===== src/rtl/vec_cmd_sequencer_if.sv =====
// CFU command/response handshake plus the datapath control bundle of the vector sequencer.
// Combinational wiring only; no latency of its own.
// Backpressure comes from cmd_ready and rsp_ready, which are carried here.
interface vec_cmd_sequencer_if #(
  parameter int IDX_W = 5
);
  logic             cmd_valid;
  logic             cmd_ready;
  logic [9:0]       cmd_payload_function_id;
  logic [31:0]      cmd_payload_inputs_0;
  logic [31:0]      cmd_payload_inputs_1;
  logic             rsp_valid;
  logic             rsp_ready;
  logic [31:0]      rsp_payload_outputs_0;
  logic [31:0]      bus_lo;
  logic [IDX_W-1:0] reg_op0_sel;
  logic [IDX_W-1:0] reg_op1_sel;
  logic [IDX_W-1:0] reg_wb_sel;
  logic             reg_load;
  logic             alu_op1_sel;
  logic [1:0]       alu_mode;
  logic [7:0]       alu_imm;
  logic [1:0]       bus_sel;
  logic [2:0]       vlmul;

  // CPU side and datapath stimulus: drives commands and bus data, observes controls
  modport master (
    output cmd_valid, cmd_payload_function_id, cmd_payload_inputs_0, cmd_payload_inputs_1,
    output rsp_ready, bus_lo,
    input  cmd_ready, rsp_valid, rsp_payload_outputs_0,
    input  reg_op0_sel, reg_op1_sel, reg_wb_sel, reg_load,
    input  alu_op1_sel, alu_mode, alu_imm, bus_sel, vlmul
  );

  // Sequencer side
  modport slave (
    input  cmd_valid, cmd_payload_function_id, cmd_payload_inputs_0, cmd_payload_inputs_1,
    input  rsp_ready, bus_lo,
    output cmd_ready, rsp_valid, rsp_payload_outputs_0,
    output reg_op0_sel, reg_op1_sel, reg_wb_sel, reg_load,
    output alu_op1_sel, alu_mode, alu_imm, bus_sel, vlmul
  );
endinterface


===== src/rtl/vec_cmd_sequencer.sv =====
// Vector CFU command sequencer: owns vlmul, issues one register-group beat per cycle (LMUL beats).
// Latency: accept at cycle 0, beats 1..N, response from N+1; VSETVL/NOP respond at cycle 1.
// Backpressure: one command in flight; cmd_ready low in EXEC/RESP, response held until rsp_ready.
// Optional VSEQ_ALIGN_CHECK_EN: misaligned non-accumulator groups answer FFFF_FFFF with no beats.
module vec_cmd_sequencer #(
  parameter int         NREGS     = 32,
  parameter int         IDX_W     = 5,
  parameter int         CNT_W     = 4,
  parameter logic [2:0] VLMUL_RST = 3'd0
) (
  input logic               clk,
  input logic               reset,
  vec_cmd_sequencer_if.slave cfu
);

  typedef enum logic [1:0] {S_IDLE, S_EXEC, S_RESP} state_e;

  localparam logic [2:0] OP_VSETVL = 3'd0;
  localparam logic [2:0] OP_ALUVV  = 3'd1;
  localparam logic [2:0] OP_ALUVI  = 3'd2;
  localparam logic [2:0] OP_MUL    = 3'd3;
  localparam logic [2:0] OP_BACC   = 3'd4;
  localparam logic [2:0] OP_GACC   = 3'd5;

  state_e state_q, state_d;

  logic [2:0]       op_q, op_d;
  logic [1:0]       mode_q, mode_d;
  logic [7:0]       imm_q, imm_d;
  logic [IDX_W-1:0] vd_q, vd_d;
  logic [IDX_W-1:0] vs0_q, vs0_d;
  logic [IDX_W-1:0] vs1_q, vs1_d;
  logic [CNT_W-1:0] beat_q, beat_d;
  logic [CNT_W-1:0] last_q, last_d;
  logic [31:0]      rsp_q, rsp_d;
  logic [2:0]       vlmul_q, vlmul_d;

  // Decode of the command currently offered
  logic             accept;
  logic [2:0]       cmd_op;
  logic [IDX_W-1:0] cmd_vd, cmd_vs0, cmd_vs1;
  logic             cmd_is_acc;
  logic             cmd_is_exec;
  logic [CNT_W-1:0] lmul_beats;
  logic [CNT_W-1:0] cmd_beats;
  logic             cmd_misalign;
  logic             vset_vill;
  logic [2:0]       vset_vlmul;
  logic             last_beat;

  assign accept      = (state_q == S_IDLE) && cfu.cmd_valid;
  assign cmd_op      = cfu.cmd_payload_function_id[2:0];
  assign cmd_vd      = cfu.cmd_payload_inputs_0[IDX_W-1:0];
  assign cmd_vs0     = cfu.cmd_payload_inputs_0[5 +: IDX_W];
  assign cmd_vs1     = cfu.cmd_payload_inputs_0[10 +: IDX_W];
  assign cmd_is_acc  = (cmd_op == OP_BACC) || (cmd_op == OP_GACC);
  assign cmd_is_exec = (cmd_op >= OP_ALUVV) && (cmd_op <= OP_GACC);
  assign lmul_beats  = CNT_W'(1) << vlmul_q[1:0];
  // Accumulators collapse the group into a single beat regardless of LMUL
  assign cmd_beats   = cmd_is_acc ? CNT_W'(1) : lmul_beats;
  // vtype values 4..7 are illegal: flag vill and fall back to LMUL=1
  assign vset_vill   = cfu.cmd_payload_inputs_0[2];
  assign vset_vlmul  = vset_vill ? 3'd0 : {1'b0, cfu.cmd_payload_inputs_0[1:0]};
  assign last_beat   = (beat_q == last_q);

`ifdef VSEQ_ALIGN_CHECK_EN
  logic [IDX_W-1:0] align_mask;
  assign align_mask   = IDX_W'(lmul_beats - CNT_W'(1));
  assign cmd_misalign = cmd_is_exec && !cmd_is_acc &&
                        (((cmd_vd | cmd_vs0 | cmd_vs1) & align_mask) != '0);
`else
  assign cmd_misalign = 1'b0;
`endif

  // Fields of the command words this block never looks at
  logic unused_bits;
  assign unused_bits = ^{cfu.cmd_payload_function_id[9:5],
                         cfu.cmd_payload_inputs_0[31:10+IDX_W],
                         cfu.cmd_payload_inputs_1[31:8]};

  // Register index of a beat, wrapping modulo the register file size
  function automatic logic [IDX_W-1:0] idx_add(input logic [IDX_W-1:0] base,
                                               input logic [CNT_W-1:0] k);
    logic [IDX_W+CNT_W-1:0] sum;
    sum = {{CNT_W{1'b0}}, base} + {{IDX_W{1'b0}}, k};
    return IDX_W'(sum % NREGS);
  endfunction

  // State register
  always_ff @(posedge clk or posedge reset) begin
    if (reset) state_q <= S_IDLE;
    else       state_q <= state_d;
  end

  // Next state: exec ops run their beats, everything else answers immediately
  always_comb begin
    state_d = state_q;
    case (state_q)
      S_IDLE: if (accept) state_d = (cmd_is_exec && !cmd_misalign) ? S_EXEC : S_RESP;
      S_EXEC: if (last_beat) state_d = S_RESP;
      S_RESP: if (cfu.rsp_ready) state_d = S_IDLE;
      default: state_d = S_IDLE;
    endcase
  end

  // Datapath next values: latch the command on accept, step beats, capture the result
  always_comb begin
    op_d    = op_q;
    mode_d  = mode_q;
    imm_d   = imm_q;
    vd_d    = vd_q;
    vs0_d   = vs0_q;
    vs1_d   = vs1_q;
    beat_d  = beat_q;
    last_d  = last_q;
    rsp_d   = rsp_q;
    vlmul_d = vlmul_q;
    case (state_q)
      S_IDLE: begin
        if (accept) begin
          op_d   = cmd_op;
          mode_d = cfu.cmd_payload_function_id[4:3];
          imm_d  = cfu.cmd_payload_inputs_1[7:0];
          vd_d   = cmd_vd;
          vs0_d  = cmd_vs0;
          vs1_d  = cmd_vs1;
          beat_d = '0;
          last_d = cmd_beats - CNT_W'(1);
          if (cmd_op == OP_VSETVL) begin
            vlmul_d = vset_vlmul;
            rsp_d   = {vset_vill, 28'd0, vset_vlmul};
          end else if (cmd_misalign) begin
            rsp_d = 32'hFFFF_FFFF;
          end else begin
            rsp_d = 32'd0;
          end
        end
      end
      S_EXEC: begin
        beat_d = beat_q + CNT_W'(1);
        if (last_beat) rsp_d = cfu.bus_lo;
      end
      default: ;
    endcase
  end

  // Datapath registers
  always_ff @(posedge clk or posedge reset) begin
    if (reset) begin
      op_q    <= '0;
      mode_q  <= '0;
      imm_q   <= '0;
      vd_q    <= '0;
      vs0_q   <= '0;
      vs1_q   <= '0;
      beat_q  <= '0;
      last_q  <= '0;
      rsp_q   <= '0;
      vlmul_q <= VLMUL_RST;
    end else begin
      op_q    <= op_d;
      mode_q  <= mode_d;
      imm_q   <= imm_d;
      vd_q    <= vd_d;
      vs0_q   <= vs0_d;
      vs1_q   <= vs1_d;
      beat_q  <= beat_d;
      last_q  <= last_d;
      rsp_q   <= rsp_d;
      vlmul_q <= vlmul_d;
    end
  end

  assign cfu.vlmul = vlmul_q;

  // Outputs: controls live only in EXEC, response only in RESP, all zero otherwise
  always_comb begin
    cfu.cmd_ready             = 1'b0;
    cfu.rsp_valid             = 1'b0;
    cfu.rsp_payload_outputs_0 = 32'd0;
    cfu.reg_op0_sel           = '0;
    cfu.reg_op1_sel           = '0;
    cfu.reg_wb_sel            = '0;
    cfu.reg_load              = 1'b0;
    cfu.alu_op1_sel           = 1'b0;
    cfu.alu_mode              = 2'd0;
    cfu.alu_imm               = 8'd0;
    cfu.bus_sel               = 2'b00;
    case (state_q)
      S_IDLE: cfu.cmd_ready = 1'b1;
      S_EXEC: begin
        cfu.reg_op0_sel = idx_add(vs0_q, beat_q);
        cfu.reg_op1_sel = idx_add(vs1_q, beat_q);
        cfu.reg_wb_sel  = idx_add(vd_q, beat_q);
        cfu.reg_load    = 1'b1;
        cfu.alu_op1_sel = (op_q == OP_ALUVI);
        cfu.alu_mode    = mode_q;
        cfu.alu_imm     = imm_q;
        case (op_q)
          OP_ALUVV, OP_ALUVI: cfu.bus_sel = 2'b01;
          OP_MUL:             cfu.bus_sel = 2'b10;
          OP_BACC:            cfu.bus_sel = 2'b11;
          default:            cfu.bus_sel = 2'b00;
        endcase
      end
      S_RESP: begin
        cfu.rsp_valid             = 1'b1;
        cfu.rsp_payload_outputs_0 = rsp_q;
      end
      default: ;
    endcase
  end

endmodule

===== src/flat_wrapper.sv =====
// flat-port wrapper written by rule: the top's interface ports become plain ports
module vec_cmd_sequencer_flat 
#(
  parameter int         NREGS     = 32,
  parameter int         IDX_W     = 5,
  parameter int         CNT_W     = 4,
  parameter logic [2:0] VLMUL_RST = 3'd0
)
  (clk, reset, cfu_cmd_valid, cfu_cmd_payload_function_id, cfu_cmd_payload_inputs_0, cfu_cmd_payload_inputs_1, cfu_rsp_ready, cfu_bus_lo, cfu_cmd_ready, cfu_rsp_valid, cfu_rsp_payload_outputs_0, cfu_reg_op0_sel, cfu_reg_op1_sel, cfu_reg_wb_sel, cfu_reg_load, cfu_alu_op1_sel, cfu_alu_mode, cfu_alu_imm, cfu_bus_sel, cfu_vlmul);
  vec_cmd_sequencer_if #(.IDX_W(IDX_W)) cfu_i ();
  input logic clk;
  input logic reset;
  input wire logic [$bits(cfu_i.cmd_valid)-1:0] cfu_cmd_valid;
  input wire logic [$bits(cfu_i.cmd_payload_function_id)-1:0] cfu_cmd_payload_function_id;
  input wire logic [$bits(cfu_i.cmd_payload_inputs_0)-1:0] cfu_cmd_payload_inputs_0;
  input wire logic [$bits(cfu_i.cmd_payload_inputs_1)-1:0] cfu_cmd_payload_inputs_1;
  input wire logic [$bits(cfu_i.rsp_ready)-1:0] cfu_rsp_ready;
  input wire logic [$bits(cfu_i.bus_lo)-1:0] cfu_bus_lo;
  output wire logic [$bits(cfu_i.cmd_ready)-1:0] cfu_cmd_ready;
  output wire logic [$bits(cfu_i.rsp_valid)-1:0] cfu_rsp_valid;
  output wire logic [$bits(cfu_i.rsp_payload_outputs_0)-1:0] cfu_rsp_payload_outputs_0;
  output wire logic [$bits(cfu_i.reg_op0_sel)-1:0] cfu_reg_op0_sel;
  output wire logic [$bits(cfu_i.reg_op1_sel)-1:0] cfu_reg_op1_sel;
  output wire logic [$bits(cfu_i.reg_wb_sel)-1:0] cfu_reg_wb_sel;
  output wire logic [$bits(cfu_i.reg_load)-1:0] cfu_reg_load;
  output wire logic [$bits(cfu_i.alu_op1_sel)-1:0] cfu_alu_op1_sel;
  output wire logic [$bits(cfu_i.alu_mode)-1:0] cfu_alu_mode;
  output wire logic [$bits(cfu_i.alu_imm)-1:0] cfu_alu_imm;
  output wire logic [$bits(cfu_i.bus_sel)-1:0] cfu_bus_sel;
  output wire logic [$bits(cfu_i.vlmul)-1:0] cfu_vlmul;
  assign cfu_i.cmd_valid = cfu_cmd_valid;
  assign cfu_i.cmd_payload_function_id = cfu_cmd_payload_function_id;
  assign cfu_i.cmd_payload_inputs_0 = cfu_cmd_payload_inputs_0;
  assign cfu_i.cmd_payload_inputs_1 = cfu_cmd_payload_inputs_1;
  assign cfu_i.rsp_ready = cfu_rsp_ready;
  assign cfu_i.bus_lo = cfu_bus_lo;
  assign cfu_cmd_ready = cfu_i.cmd_ready;
  assign cfu_rsp_valid = cfu_i.rsp_valid;
  assign cfu_rsp_payload_outputs_0 = cfu_i.rsp_payload_outputs_0;
  assign cfu_reg_op0_sel = cfu_i.reg_op0_sel;
  assign cfu_reg_op1_sel = cfu_i.reg_op1_sel;
  assign cfu_reg_wb_sel = cfu_i.reg_wb_sel;
  assign cfu_reg_load = cfu_i.reg_load;
  assign cfu_alu_op1_sel = cfu_i.alu_op1_sel;
  assign cfu_alu_mode = cfu_i.alu_mode;
  assign cfu_alu_imm = cfu_i.alu_imm;
  assign cfu_bus_sel = cfu_i.bus_sel;
  assign cfu_vlmul = cfu_i.vlmul;
  vec_cmd_sequencer #(.NREGS(NREGS), .IDX_W(IDX_W), .CNT_W(CNT_W), .VLMUL_RST(VLMUL_RST)) u_core (.clk(clk), .reset(reset), .cfu(cfu_i));
endmodule

===== config.mk =====
export PLATFORM = ihp-sg13g2
export DESIGN_NAME = vec_cmd_sequencer_flat
export DESIGN_NICKNAME = d
export VERILOG_FILES = /design/src/rtl/vec_cmd_sequencer_if.sv /design/src/rtl/vec_cmd_sequencer.sv /design/src/flat_wrapper.sv
export SDC_FILE = /design/constraint.sdc
export NUM_CORES = 1
export LEC_CHECK = 0
export BUFFER_PORTS_ARGS = -buffer_cell sg13g2_buf_2
export CAP_MARGIN = 40
export CORE_AREA = 22 22 175 178
export DETAILED_ROUTE_END_ITERATION = 8
export DIE_AREA = 0 0 197 200
export PLACE_DENSITY = 0.62
export SLEW_MARGIN = 0
export SYNTH_ARGS = -nofsm -noshare
export SYNTH_HDL_FRONTEND = slang
export SYNTH_SLANG_ARGS = --single-unit

===== constraint.sdc =====
create_clock -name clk -period 4.2 [get_ports clk]
set_clock_uncertainty 0.05 [all_clocks]
set_input_delay 0.84 -clock clk [delete_from_list [all_inputs] [get_ports clk]]
set_output_delay 0.84 -clock clk [all_outputs]
set_load 0.01 [all_outputs]

# Yosys cells after proc, flatten, opt, wreduce, memory -nomap -nowiden
# Cells that the tools add are included.
dict set report totals {
  register_bits 73
  in_bits 110
  out_inout_bits 66
  elab_cells 68
}
dict set report op_classes {
  addsub 5
  n_lt_le_gt_ge 2
  n_eq_ne 12
  shift 1
  n_mux 25
  n_reduce_logical 12
}
# op n
set op_table {}
lappend op_table {{32-bit two-way mux} 4}
lappend op_table {{32-bit one-hot mux with 2 select lines} 1}
lappend op_table {{5-bit by 4-bit adder with 5-bit output} 3}
lappend op_table {{5-bit two-way mux} 3}
lappend op_table {{2-bit two-way mux} 7}
lappend op_table {{2-bit one-hot mux with 3 select lines} 2}
lappend op_table {{3-bit == test, second input constant} 3}
lappend op_table {{3-bit AND reduction} 3}
lappend op_table {{4-bit two-way mux} 2}
lappend op_table {{8-bit two-way mux} 1}
lappend op_table {{4-bit one-hot mux with 2 select lines} 1}
lappend op_table {{3-bit by 2-bit == test with 1-bit output, second input constant} 2}
lappend op_table {{4-bit by 1-bit adder with 4-bit output, second input constant} 1}
lappend op_table {{4-bit == test} 1}
lappend op_table {{1-bit two-way mux} 4}
lappend op_table {{2-bit by 1-bit inequality test with 1-bit output, second input constant} 2}
lappend op_table {{2-bit AND reduction} 2}
lappend op_table {{1-bit by 2-bit left shift with 4-bit output, first input constant} 1}
lappend op_table {{4-bit by 1-bit subtractor with 4-bit output, second input constant} 1}
lappend op_table {{3-bit by 1-bit == test with 1-bit output, second input constant} 1}
lappend op_table {{3-bit by 1-bit greater-or-equal comparator with 1-bit output, second input constant} 1}
lappend op_table {{3-bit less-or-equal comparator, second input constant} 1}
lappend op_table {{3-bit logical NOT} 1}
lappend op_table {{2-bit by 1-bit == test with 1-bit output, second input constant} 1}
lappend op_table {{7 further kinds} 8}

# Depth between registers and ports, before layout
# Gate-level depths: netlist of the first run.
dict set report depth {
  word_depth 5
  depth_mapped 8
  ltp_nobuf 5
}

# Worst setup path after synthesis of the first run
# No wires, ideal clock.
dict set report synth_path {
  path_type {register to output}
  from {reg u_core.beat_q[1]}
  to {out cfu_reg_wb_sel[3]}
  t_arrival_ns 0.901
  required_time_ns 3.310
  setup_slack_ns 2.409
  path_stages_with_launch 7
  n_path_buf 1
  cell_sequence {dfrbpq_1 > buf_4 > inv_2 > o21ai_1 > a21oi_1 > or3_1 > a21oi_1}
}
dict set report synth_via {
  elab_chain_cells 2
}
# element line
set synth_rtl {}
lappend synth_rtl {{start, declared} vec_cmd_sequencer.sv:33} ;# logic [CNT_W-1:0] beat_q, beat_d;
lappend synth_rtl {{start signal, assigned} vec_cmd_sequencer.sv:167} ;# beat_q <= beat_d;
lappend synth_rtl {{5-bit by 4-bit adder with 5-bit output} vec_cmd_sequencer.sv:85} ;# sum = {{CNT_W{1'b0}}, base} + {{IDX_W{1'b0}}, k};
lappend synth_rtl {{5-bit two-way mux} vec_cmd_sequencer.sv:189} ;# case (state_q)
lappend synth_rtl {{end, declared} flat_wrapper.sv:24} ;# output wire logic [$bits(cfu_i.reg_wb_sel)-1:0] cfu_reg_wb_sel;
# Every way passes these cells.

# Worst setup path after layout of the first run
dict set report layout_path {
  from {reg u_core.state_q[0]}
  to {out cfu_alu_imm[2]}
}
dict set report layout_via {
  elab_chain_cells 2
}
# element line
set layout_rtl {}
lappend layout_rtl {{start, declared} vec_cmd_sequencer.sv:25} ;# state_e state_q, state_d;
lappend layout_rtl {{start signal, assigned} vec_cmd_sequencer.sv:92} ;# else state_q <= state_d;
lappend layout_rtl {{2-bit by 1-bit == test with 1-bit output} vec_cmd_sequencer.sv:189}
lappend layout_rtl {{8-bit two-way mux} vec_cmd_sequencer.sv:189}
lappend layout_rtl {{end, declared} flat_wrapper.sv:28} ;# output wire logic [$bits(cfu_i.alu_imm)-1:0] cfu_alu_imm;
# Every way passes these cells.

==> results by group, run 1 <==
Run status
  • Status: finished, violations left
  • Failing checks: max-fanout violations

Clock tree
  • H-tree depth: 4
  • CTS sink cnt: 71
  • CTS buffer count: 17
  • Clock insertion delay at the later pin of the skew report: 0.29 ns
  • Clk slew on worst S/H paths: 0.03 ns
  • CTS Hold Bufs: 0
  • Post-CTS resize count: 0
  • Clock Tree Buf Depth: 2
  • CTS tree: done
  • Root Driver: buf_8
  • Post-CTS setup buffer count: 0

Detailed routing
  • 1st-iter DRT viols: 126
  • WL final: 15.5 mm
  • Post-DR wirelength/cell: 26.7 um
  • Routed vias/inst: 5.62
  • Final ANT Viol Nets: 0
  • Via Count: 3259
  • DRC Markers: 0
  • Drt first pass iters: 5

STA
  • Tmin final: 2.47 ns
  • Setup TNS: 0 ns
  • Unrepaired setup endpoints after global routing: no
  • Worst Hold Slack: 0.232 ns
  • Max-fanout violation count: 1
  • Count of final setup violators: 0
  • Crit share post-route: 58.8%
  • Worst slew margin: 88.0%
  • Hold Fails Final Rpt: 0
  • Tightest Pin Transition: 0.300 ns
  • Fmax: 405 MHz
  • Max-slew violations: 0
  • Final worst slack: 1.73 ns

Global route
  • GRT Total Usage: 5.41%
  • Largest net degree at the start of global routing: 17
  • First-pass GRT wire length: 23.7 mm
  • Number of global-route vias before repair: 3525
  • Gr ovfl total: 0
  • Initial antenna violation count: 0

Yosys
  • Post-synth net total: 521
  • Netlist cell types: 33
  • Synth Area per Inst: 16.8 um^2
  • Yosys warnings: 1
  • Mapped Area: 6910 um^2
  • Sequential area share after synthesis: 50.3%
  • Dominant synthesized flop cell: dfrbpq_1
  • Flops & latches, synth: 71
  • Post-Synthesis Cells: 411

Critical path
  • Worst path cell trace: buf_1 > nand2b_1 > inv_2 > buf_1 > buf_1 > and2_1 > buf_2
  • CP Launch Type: flop
  • Critical path type: reg -> out
  • Bufs and invs on worst path: 5
  • Arrival @ worst endpoint: 1.58 ns
  • Setup crit end kind: output pin
  • CP top delay family: buffers and inverters
  • Most frequent cell on the critical path: buf_1
  • CP Max Fanout: 8
  • Slowest Stage Delay on Critical Path: 0.22 ns
  • CP max stage cell: nand2b_1
  • Worst path required time: 3.31 ns

Finish
  • Fin nets: 683
  • Layout cell share with drive strength beyond 1: 25.9%
  • # diodes: 0
  • Filler cells: 1522
  • Final Util: 37.6%
  • Layout area overhead: 28.5%

Die
  • Starting Density: 29.2%
  • Die footprint: 39400 um^2
  • Core footprint: 23700 um^2
  • Die Y: 200 um
  • I/O Pins: 176
  • Die width: 197 um
  • Std-Cell Rows: 41
  • # Taps: 0

Pwr
  • Final Total Pwr: 3.20 mW
  • Peak supply drop: 3.41 mV
  • Pwr Density: 360 nW/um^2
  • Int Pwr: 2.33 mW
  • Clk network pwr share: 25.4%
  • Net Sw Frac: 27.2%
  • Sequential share of power: 45.5%
  • Leakage power figure: 978 nW
  • P_sw: 0.872 mW
  • Logic pwr share: 29.1%

Job
  • Max Cap Viol: 0

Hold path
  • Worst Hold Class: reg -> reg

Placed design
  • Final RePlAce weighted congestion: 0.595
  • IO Port Bufs: 128
  • Pre-CTS setup slack: 1.98 ns
  • Final HPWL DP: 12.6 mm
==> logic make-up (layout without fill, tap and decap cells) <==
family	count (synthesis)	in the layout	synth area share, %
mux	31	31	8.13
simple gates	169	169	20.7
other cells	1	1	0.105
flops	71	71	50.3
xor+xnor	24	24	5.04
compound gates	74	74	10.3
buf+inv	41	210	5.43
==> area by class of cell <==
type	instances	area [um^2]	area share, %
sequential	71	3480	39.1
tie	1	7.26	0.0817
timing repair buffer	171	1470	16.6
clock inverter	9	49.0	0.551
multi-input combinational	298	3050	34.4
inverter	13	74.4	0.837
clock buffer	17	749	8.43
==> flip-flops by register name, summed over array words and instances (netlist names) <==
register          flops
u_core.cfu.vlmul      2
u_core.beat_q         4
u_core.last_q         3
u_core.imm_q          8
u_core.vs0_q          5
u_core.state_q        2
u_core.vd_q           5
u_core.op_q           3
u_core.mode_q         2
u_core.rsp_q         32
u_core.vs1_q          5
==> cell usage after synthesis (3+ instances only) <==
cell type   n  area (um^2)
a21oi_1    17          154
nand2_1    70          508
nand2b_1    8         72.6
nor2_1     19          138
a221oi_1    3         43.5
buf_4       6         87.1
mux2_1     31          562
buf_8       3         70.8
o21ai_1    44          399
and3_1      3         38.1
buf_1      16          116
buf_2       3         27.2
nor3_1      3         27.2
a21o_1      4         50.8
a22oi_1     6         65.1
and2_1     44          399
xor2_1     10          145
xnor2_1    14          203
dfrbpq_1   71         3480
inv_1      11         59.9
nand3b_1    3         38.1
nor2b_1     4         36.3
nand3_1     4         36.3
==> tightest hold or removal path: cells and delay by family (launching register included) <==
kind / cells / cell delay, ns
AOI/OAI and AO/OA: 1 / 0.04
DFF: 1 / 0.17
and+or+nand+nor: 1 / 0.03
==> metrics by stage <==
step                std cells  cell area [um^2]
global route              580              8890
detailed placement        554              8090
global placement          554              8090
finish                    580              8890
floorplan                 411              6910
CTS                       580              8890
==> path summary, 6_finish.rpt <==
path | end | from | slack, ns | cells after the start
setup / recovery | cfu_alu_imm[2] | u_core.state_q[0] | 1.73 | 7
hold reg to reg | u_core.rsp_q[24] | u_core.rsp_q[24] | 0.23 | 2
max in group asynchronous | u_core.rsp_q[13] | reset | 2.61 | 5
min in group asynchronous | u_core.last_q[0] | reset | 0.82 | 2
setup reg to reg | u_core.rsp_q[15] | u_core.state_q[0] | 2.11 | 11
hold / removal | u_core.rsp_q[24] | u_core.rsp_q[24] | 0.23 | 2
==> power by group through the flow <==
stage	registers, mW	logic [mW]	clock network (mW)
2_1_floorplan	1.42	0.708	0
3_3_place_gp	1.46	0.915	0
3_5_place_dp	1.47	0.938	0
4_1_cts	1.46	0.943	0.831
5_1_grt	1.49	1.04	0.858
6_report	1.46	0.930	0.815
==> placed cells by master, fill, tap and decap left out, types with 4 or more instances in the layout <==
cell type  netlist  routed
a21oi_1         17      17
nand2_1         70      70
nor2_1          19      19
a22oi_1          6       6
xnor2_1         14      14
nor2b_1          4       4
and2_1          44      44
a21o_1           4       4
xor2_1          10      10
mux2_1          31      31
nand2b_1         8       8
dfrbpq_1        71      71
inv_1           11      20
nand3_1          4       4
buf_16           0      16
buf_1           16      43
buf_2            3     128
o21ai_1         44      44
==> per-layer routing <==
layer	wire length, um	track usage (%)
Metal2	8020	12.6
Metal3	7390	9.42
Metal4	59	0
Metal5	20	0
Power figures use the tool's default switching activity.
==> run 2: changes to the inputs <==
==> constraint.sdc (replaced) <==
create_clock -name clk -period 2.5 [get_ports clk]
set_clock_uncertainty 0.05 [all_clocks]
set_input_delay 0.5 -clock clk [delete_from_list [all_inputs] [get_ports clk]]
set_output_delay 0.5 -clock clk [all_outputs]
set_load 0.01 [all_outputs]
==> run 2 against run 1 <==
The run still ends with max-fanout violations unresolved. Clock power rose by 68%. Sequential power grew 68%. Total power grew 69%. Clock-buffer cell count unchanged. Combinational power is 71% higher. Critical path type unchanged. Register-to-register slack got worse by 1.3 ns. Design area increased by 0.63%. Critical endpoint is now cfu_reg_op1_sel[3]. Sequential cell count stayed put. Non-clock buffer count increased by 6. Cell count is 1.0% higher. Die area is the same. Setup slack worse by 1.3 ns.
==> results by group, run 2 (synthesized netlist as in run 1, its figures left out) <==
Run status
  • Status: finished, violations left
  • Failing checks: max-fanout violations

Global route
  • GR Layer Usage Metal4: 0%
  • Grt peak-use layer: Metal2
  • GR Layer Usage Metal3: 9.30%
  • Largest net degree at the start of global routing: 17
  • Number of global-route vias before repair: 3527
  • Gr ovfl total: 0
  • First-pass GRT wire length: 23.9 mm
  • Initial antenna violation count: 0
  • GRT Total Usage: 5.43%
  • Metal2 Resource Use GR: 12.8%

Pwr
  • Clk network pwr share: 25.4%
  • Int Pwr: 3.94 mW
  • Peak supply drop: 3.26 mV
  • P_sw: 1.48 mW
  • Pwr Density: 605 nW/um^2
  • Leakage power figure: 969 nW
  • Net Sw Frac: 27.3%
  • Logic pwr share: 29.3%
  • Final Total Pwr: 5.41 mW
  • Sequential share of power: 45.3%

Die
  • Core footprint: 23700 um^2
  • I/O Pins: 176
  • Std-Cell Rows: 41
  • Die width: 197 um
  • Die footprint: 39400 um^2
  • Starting Density: 29.2%
  • Die Y: 200 um
  • # Taps: 0

STA
  • Unrepaired setup endpoints after global routing: no
  • Max-slew violations: 0
  • Worst Hold Slack: 0.232 ns
  • Count of final setup violators: 0
  • Setup TNS: 0 ns
  • Tightest Pin Transition: 0.314 ns
  • Crit share post-route: 84.2%
  • Hold Fails Final Rpt: 0
  • Worst slew margin: 87.5%
  • Max-fanout violation count: 1
  • Tmin final: 2.10 ns
  • Fmax: 475 MHz

Detailed routing
  • Post-DR wirelength/cell: 26.8 um
  • Drt first pass iters: 4
  • Via Count: 3261
  • 1st-iter DRT viols: 97
  • WL final: 15.7 mm
  • Routed vias/inst: 5.56
  • Final ANT Viol Nets: 0
  • DRC Markers: 0

Clock tree
  • CTS Hold Bufs: 0
  • CTS buffer count: 17
  • Root Driver: buf_8
  • H-tree depth: 4
  • Clock Tree Buf Depth: 2
  • Post-CTS resize count: 0
  • CTS sink cnt: 71
  • CTS tree: done
  • Post-CTS setup buffer count: 0
  • Clk slew on worst S/H paths: 0.03 ns
  • Clock insertion delay at the later pin of the skew report: 0.29 ns

Critical path
  • Crit path capture: cfu_reg_op1_sel[3]
  • Crit. Startpoint: u_core.beat_q[1]
  • Setup crit end kind: output pin
  • Flop2flop setup slack: 0.78 ns
  • Worst path required time: 1.95 ns
  • CP Launch Type: flop
  • CP max stage cell: dfrbpq_1
  • Arrival @ worst endpoint: 1.55 ns
  • RR Endpoint: u_core.rsp_q[26]
  • Worst path cell trace: buf_1 > a22oi_1 > a21oi_1 > a21oi_1 > or3_1 > a21oi_1 > buf_2
  • R2R depth: 8
  • CP Max Fanout: 7
  • Slowest Stage Delay on Critical Path: 0.27 ns
  • Critical path type: reg -> out
  • Most frequent cell on the critical path: a21oi_1
  • RR Startpoint: u_core.state_q[0]

Finish
  • Reg with most FFs: u_core.rsp_q
  • Layout cell share with drive strength beyond 1: 26.8%
  • Largest registers: u_core.rsp_q: 32 flops, u_core.imm_q: 8 flops
  • Flip-flop count of the largest register after layout: 32
  • Filler cells: 1535
  • Commonest non-fill, non-tap cells in the layout: 135 x buf_2, 71 x dfrbpq_1, 70 x nand2_1
  • # diodes: 0
  • Layout area overhead: 29.3%
  • Most common cell after layout, fill and taps aside: buf_2
  • Fin nets: 689

Job
  • Max Cap Viol: 0

Placed design
  • IO Port Bufs: 128
  • Final HPWL DP: 12.8 mm
  • Final RePlAce weighted congestion: 0.594

Hold path
  • Worst Hold Class: reg -> reg
run 2: cell type report:
class | instances | area (um^2) | share of cell area (%)
Multi-Input combinational cell | 298 | 3050 | 34.2
Sequential cell | 71 | 3480 | 38.9
Clock buffer | 17 | 749 | 8.38
Tie cell | 1 | 7.26 | 0.0812
Inverter | 13 | 74.4 | 0.832
Timing Repair Buffer | 177 | 1530 | 17.1
Clock inverter | 9 | 49.0 | 0.548
run 2: critical path: cells and delay by family (launching register included):
| family | cells | cell delay [ns] |
|---|---|---|
| simple gates | 1 | 0.15 |
| buf+inv | 2 | 0.29 |
| compound gates | 4 | 0.55 |
| flops | 1 | 0.27 |
run 2: metal layers:
metal	share of wire (%)	wire length, um	vias to the layer above
Metal5	0	0	-
Metal4	0.80	125	0
Metal3	48	7500	24
Metal2	51	8060	1477
Metal1	-	-	1760
run 2: worst min-delay path by stage:
stage	startpoint	endpoint	slack, ns	cells after the start
after floorplan	u_core.rsp_q[10]	u_core.rsp_q[10]	0.21	2
after global placement	u_core.rsp_q[29]	u_core.rsp_q[29]	0.22	2
after detailed placement	u_core.rsp_q[5]	u_core.rsp_q[5]	0.22	2
after CTS	u_core.rsp_q[5]	u_core.rsp_q[5]	0.23	2
after global routing	u_core.rsp_q[29]	u_core.rsp_q[29]	0.25	2
final	u_core.rsp_q[5]	u_core.rsp_q[5]	0.23	2
run 2: stage by stage:
stage	cells	util [%]	worst slack (ns)	cell area [um^2]
floorplan	411	-	0.504	6910
finish	586	37.8	0.396	8940
CTS	586	37.8	0.381	8940
global placement	560	34.4	0.747	8140
detailed placement	560	34.4	0.728	8140
global route	586	37.8	0.267	8940
run 2: power groups by stage:
stage               Sequential (mW)  Clock [mW]  Combinational, mW
finish                         2.45        1.37               1.59
global route                   2.51        1.45               1.78
CTS                            2.46        1.40               1.62
detailed placement             2.47           0               1.61
global placement               2.46           0               1.56
floorplan                      2.39           0               1.19
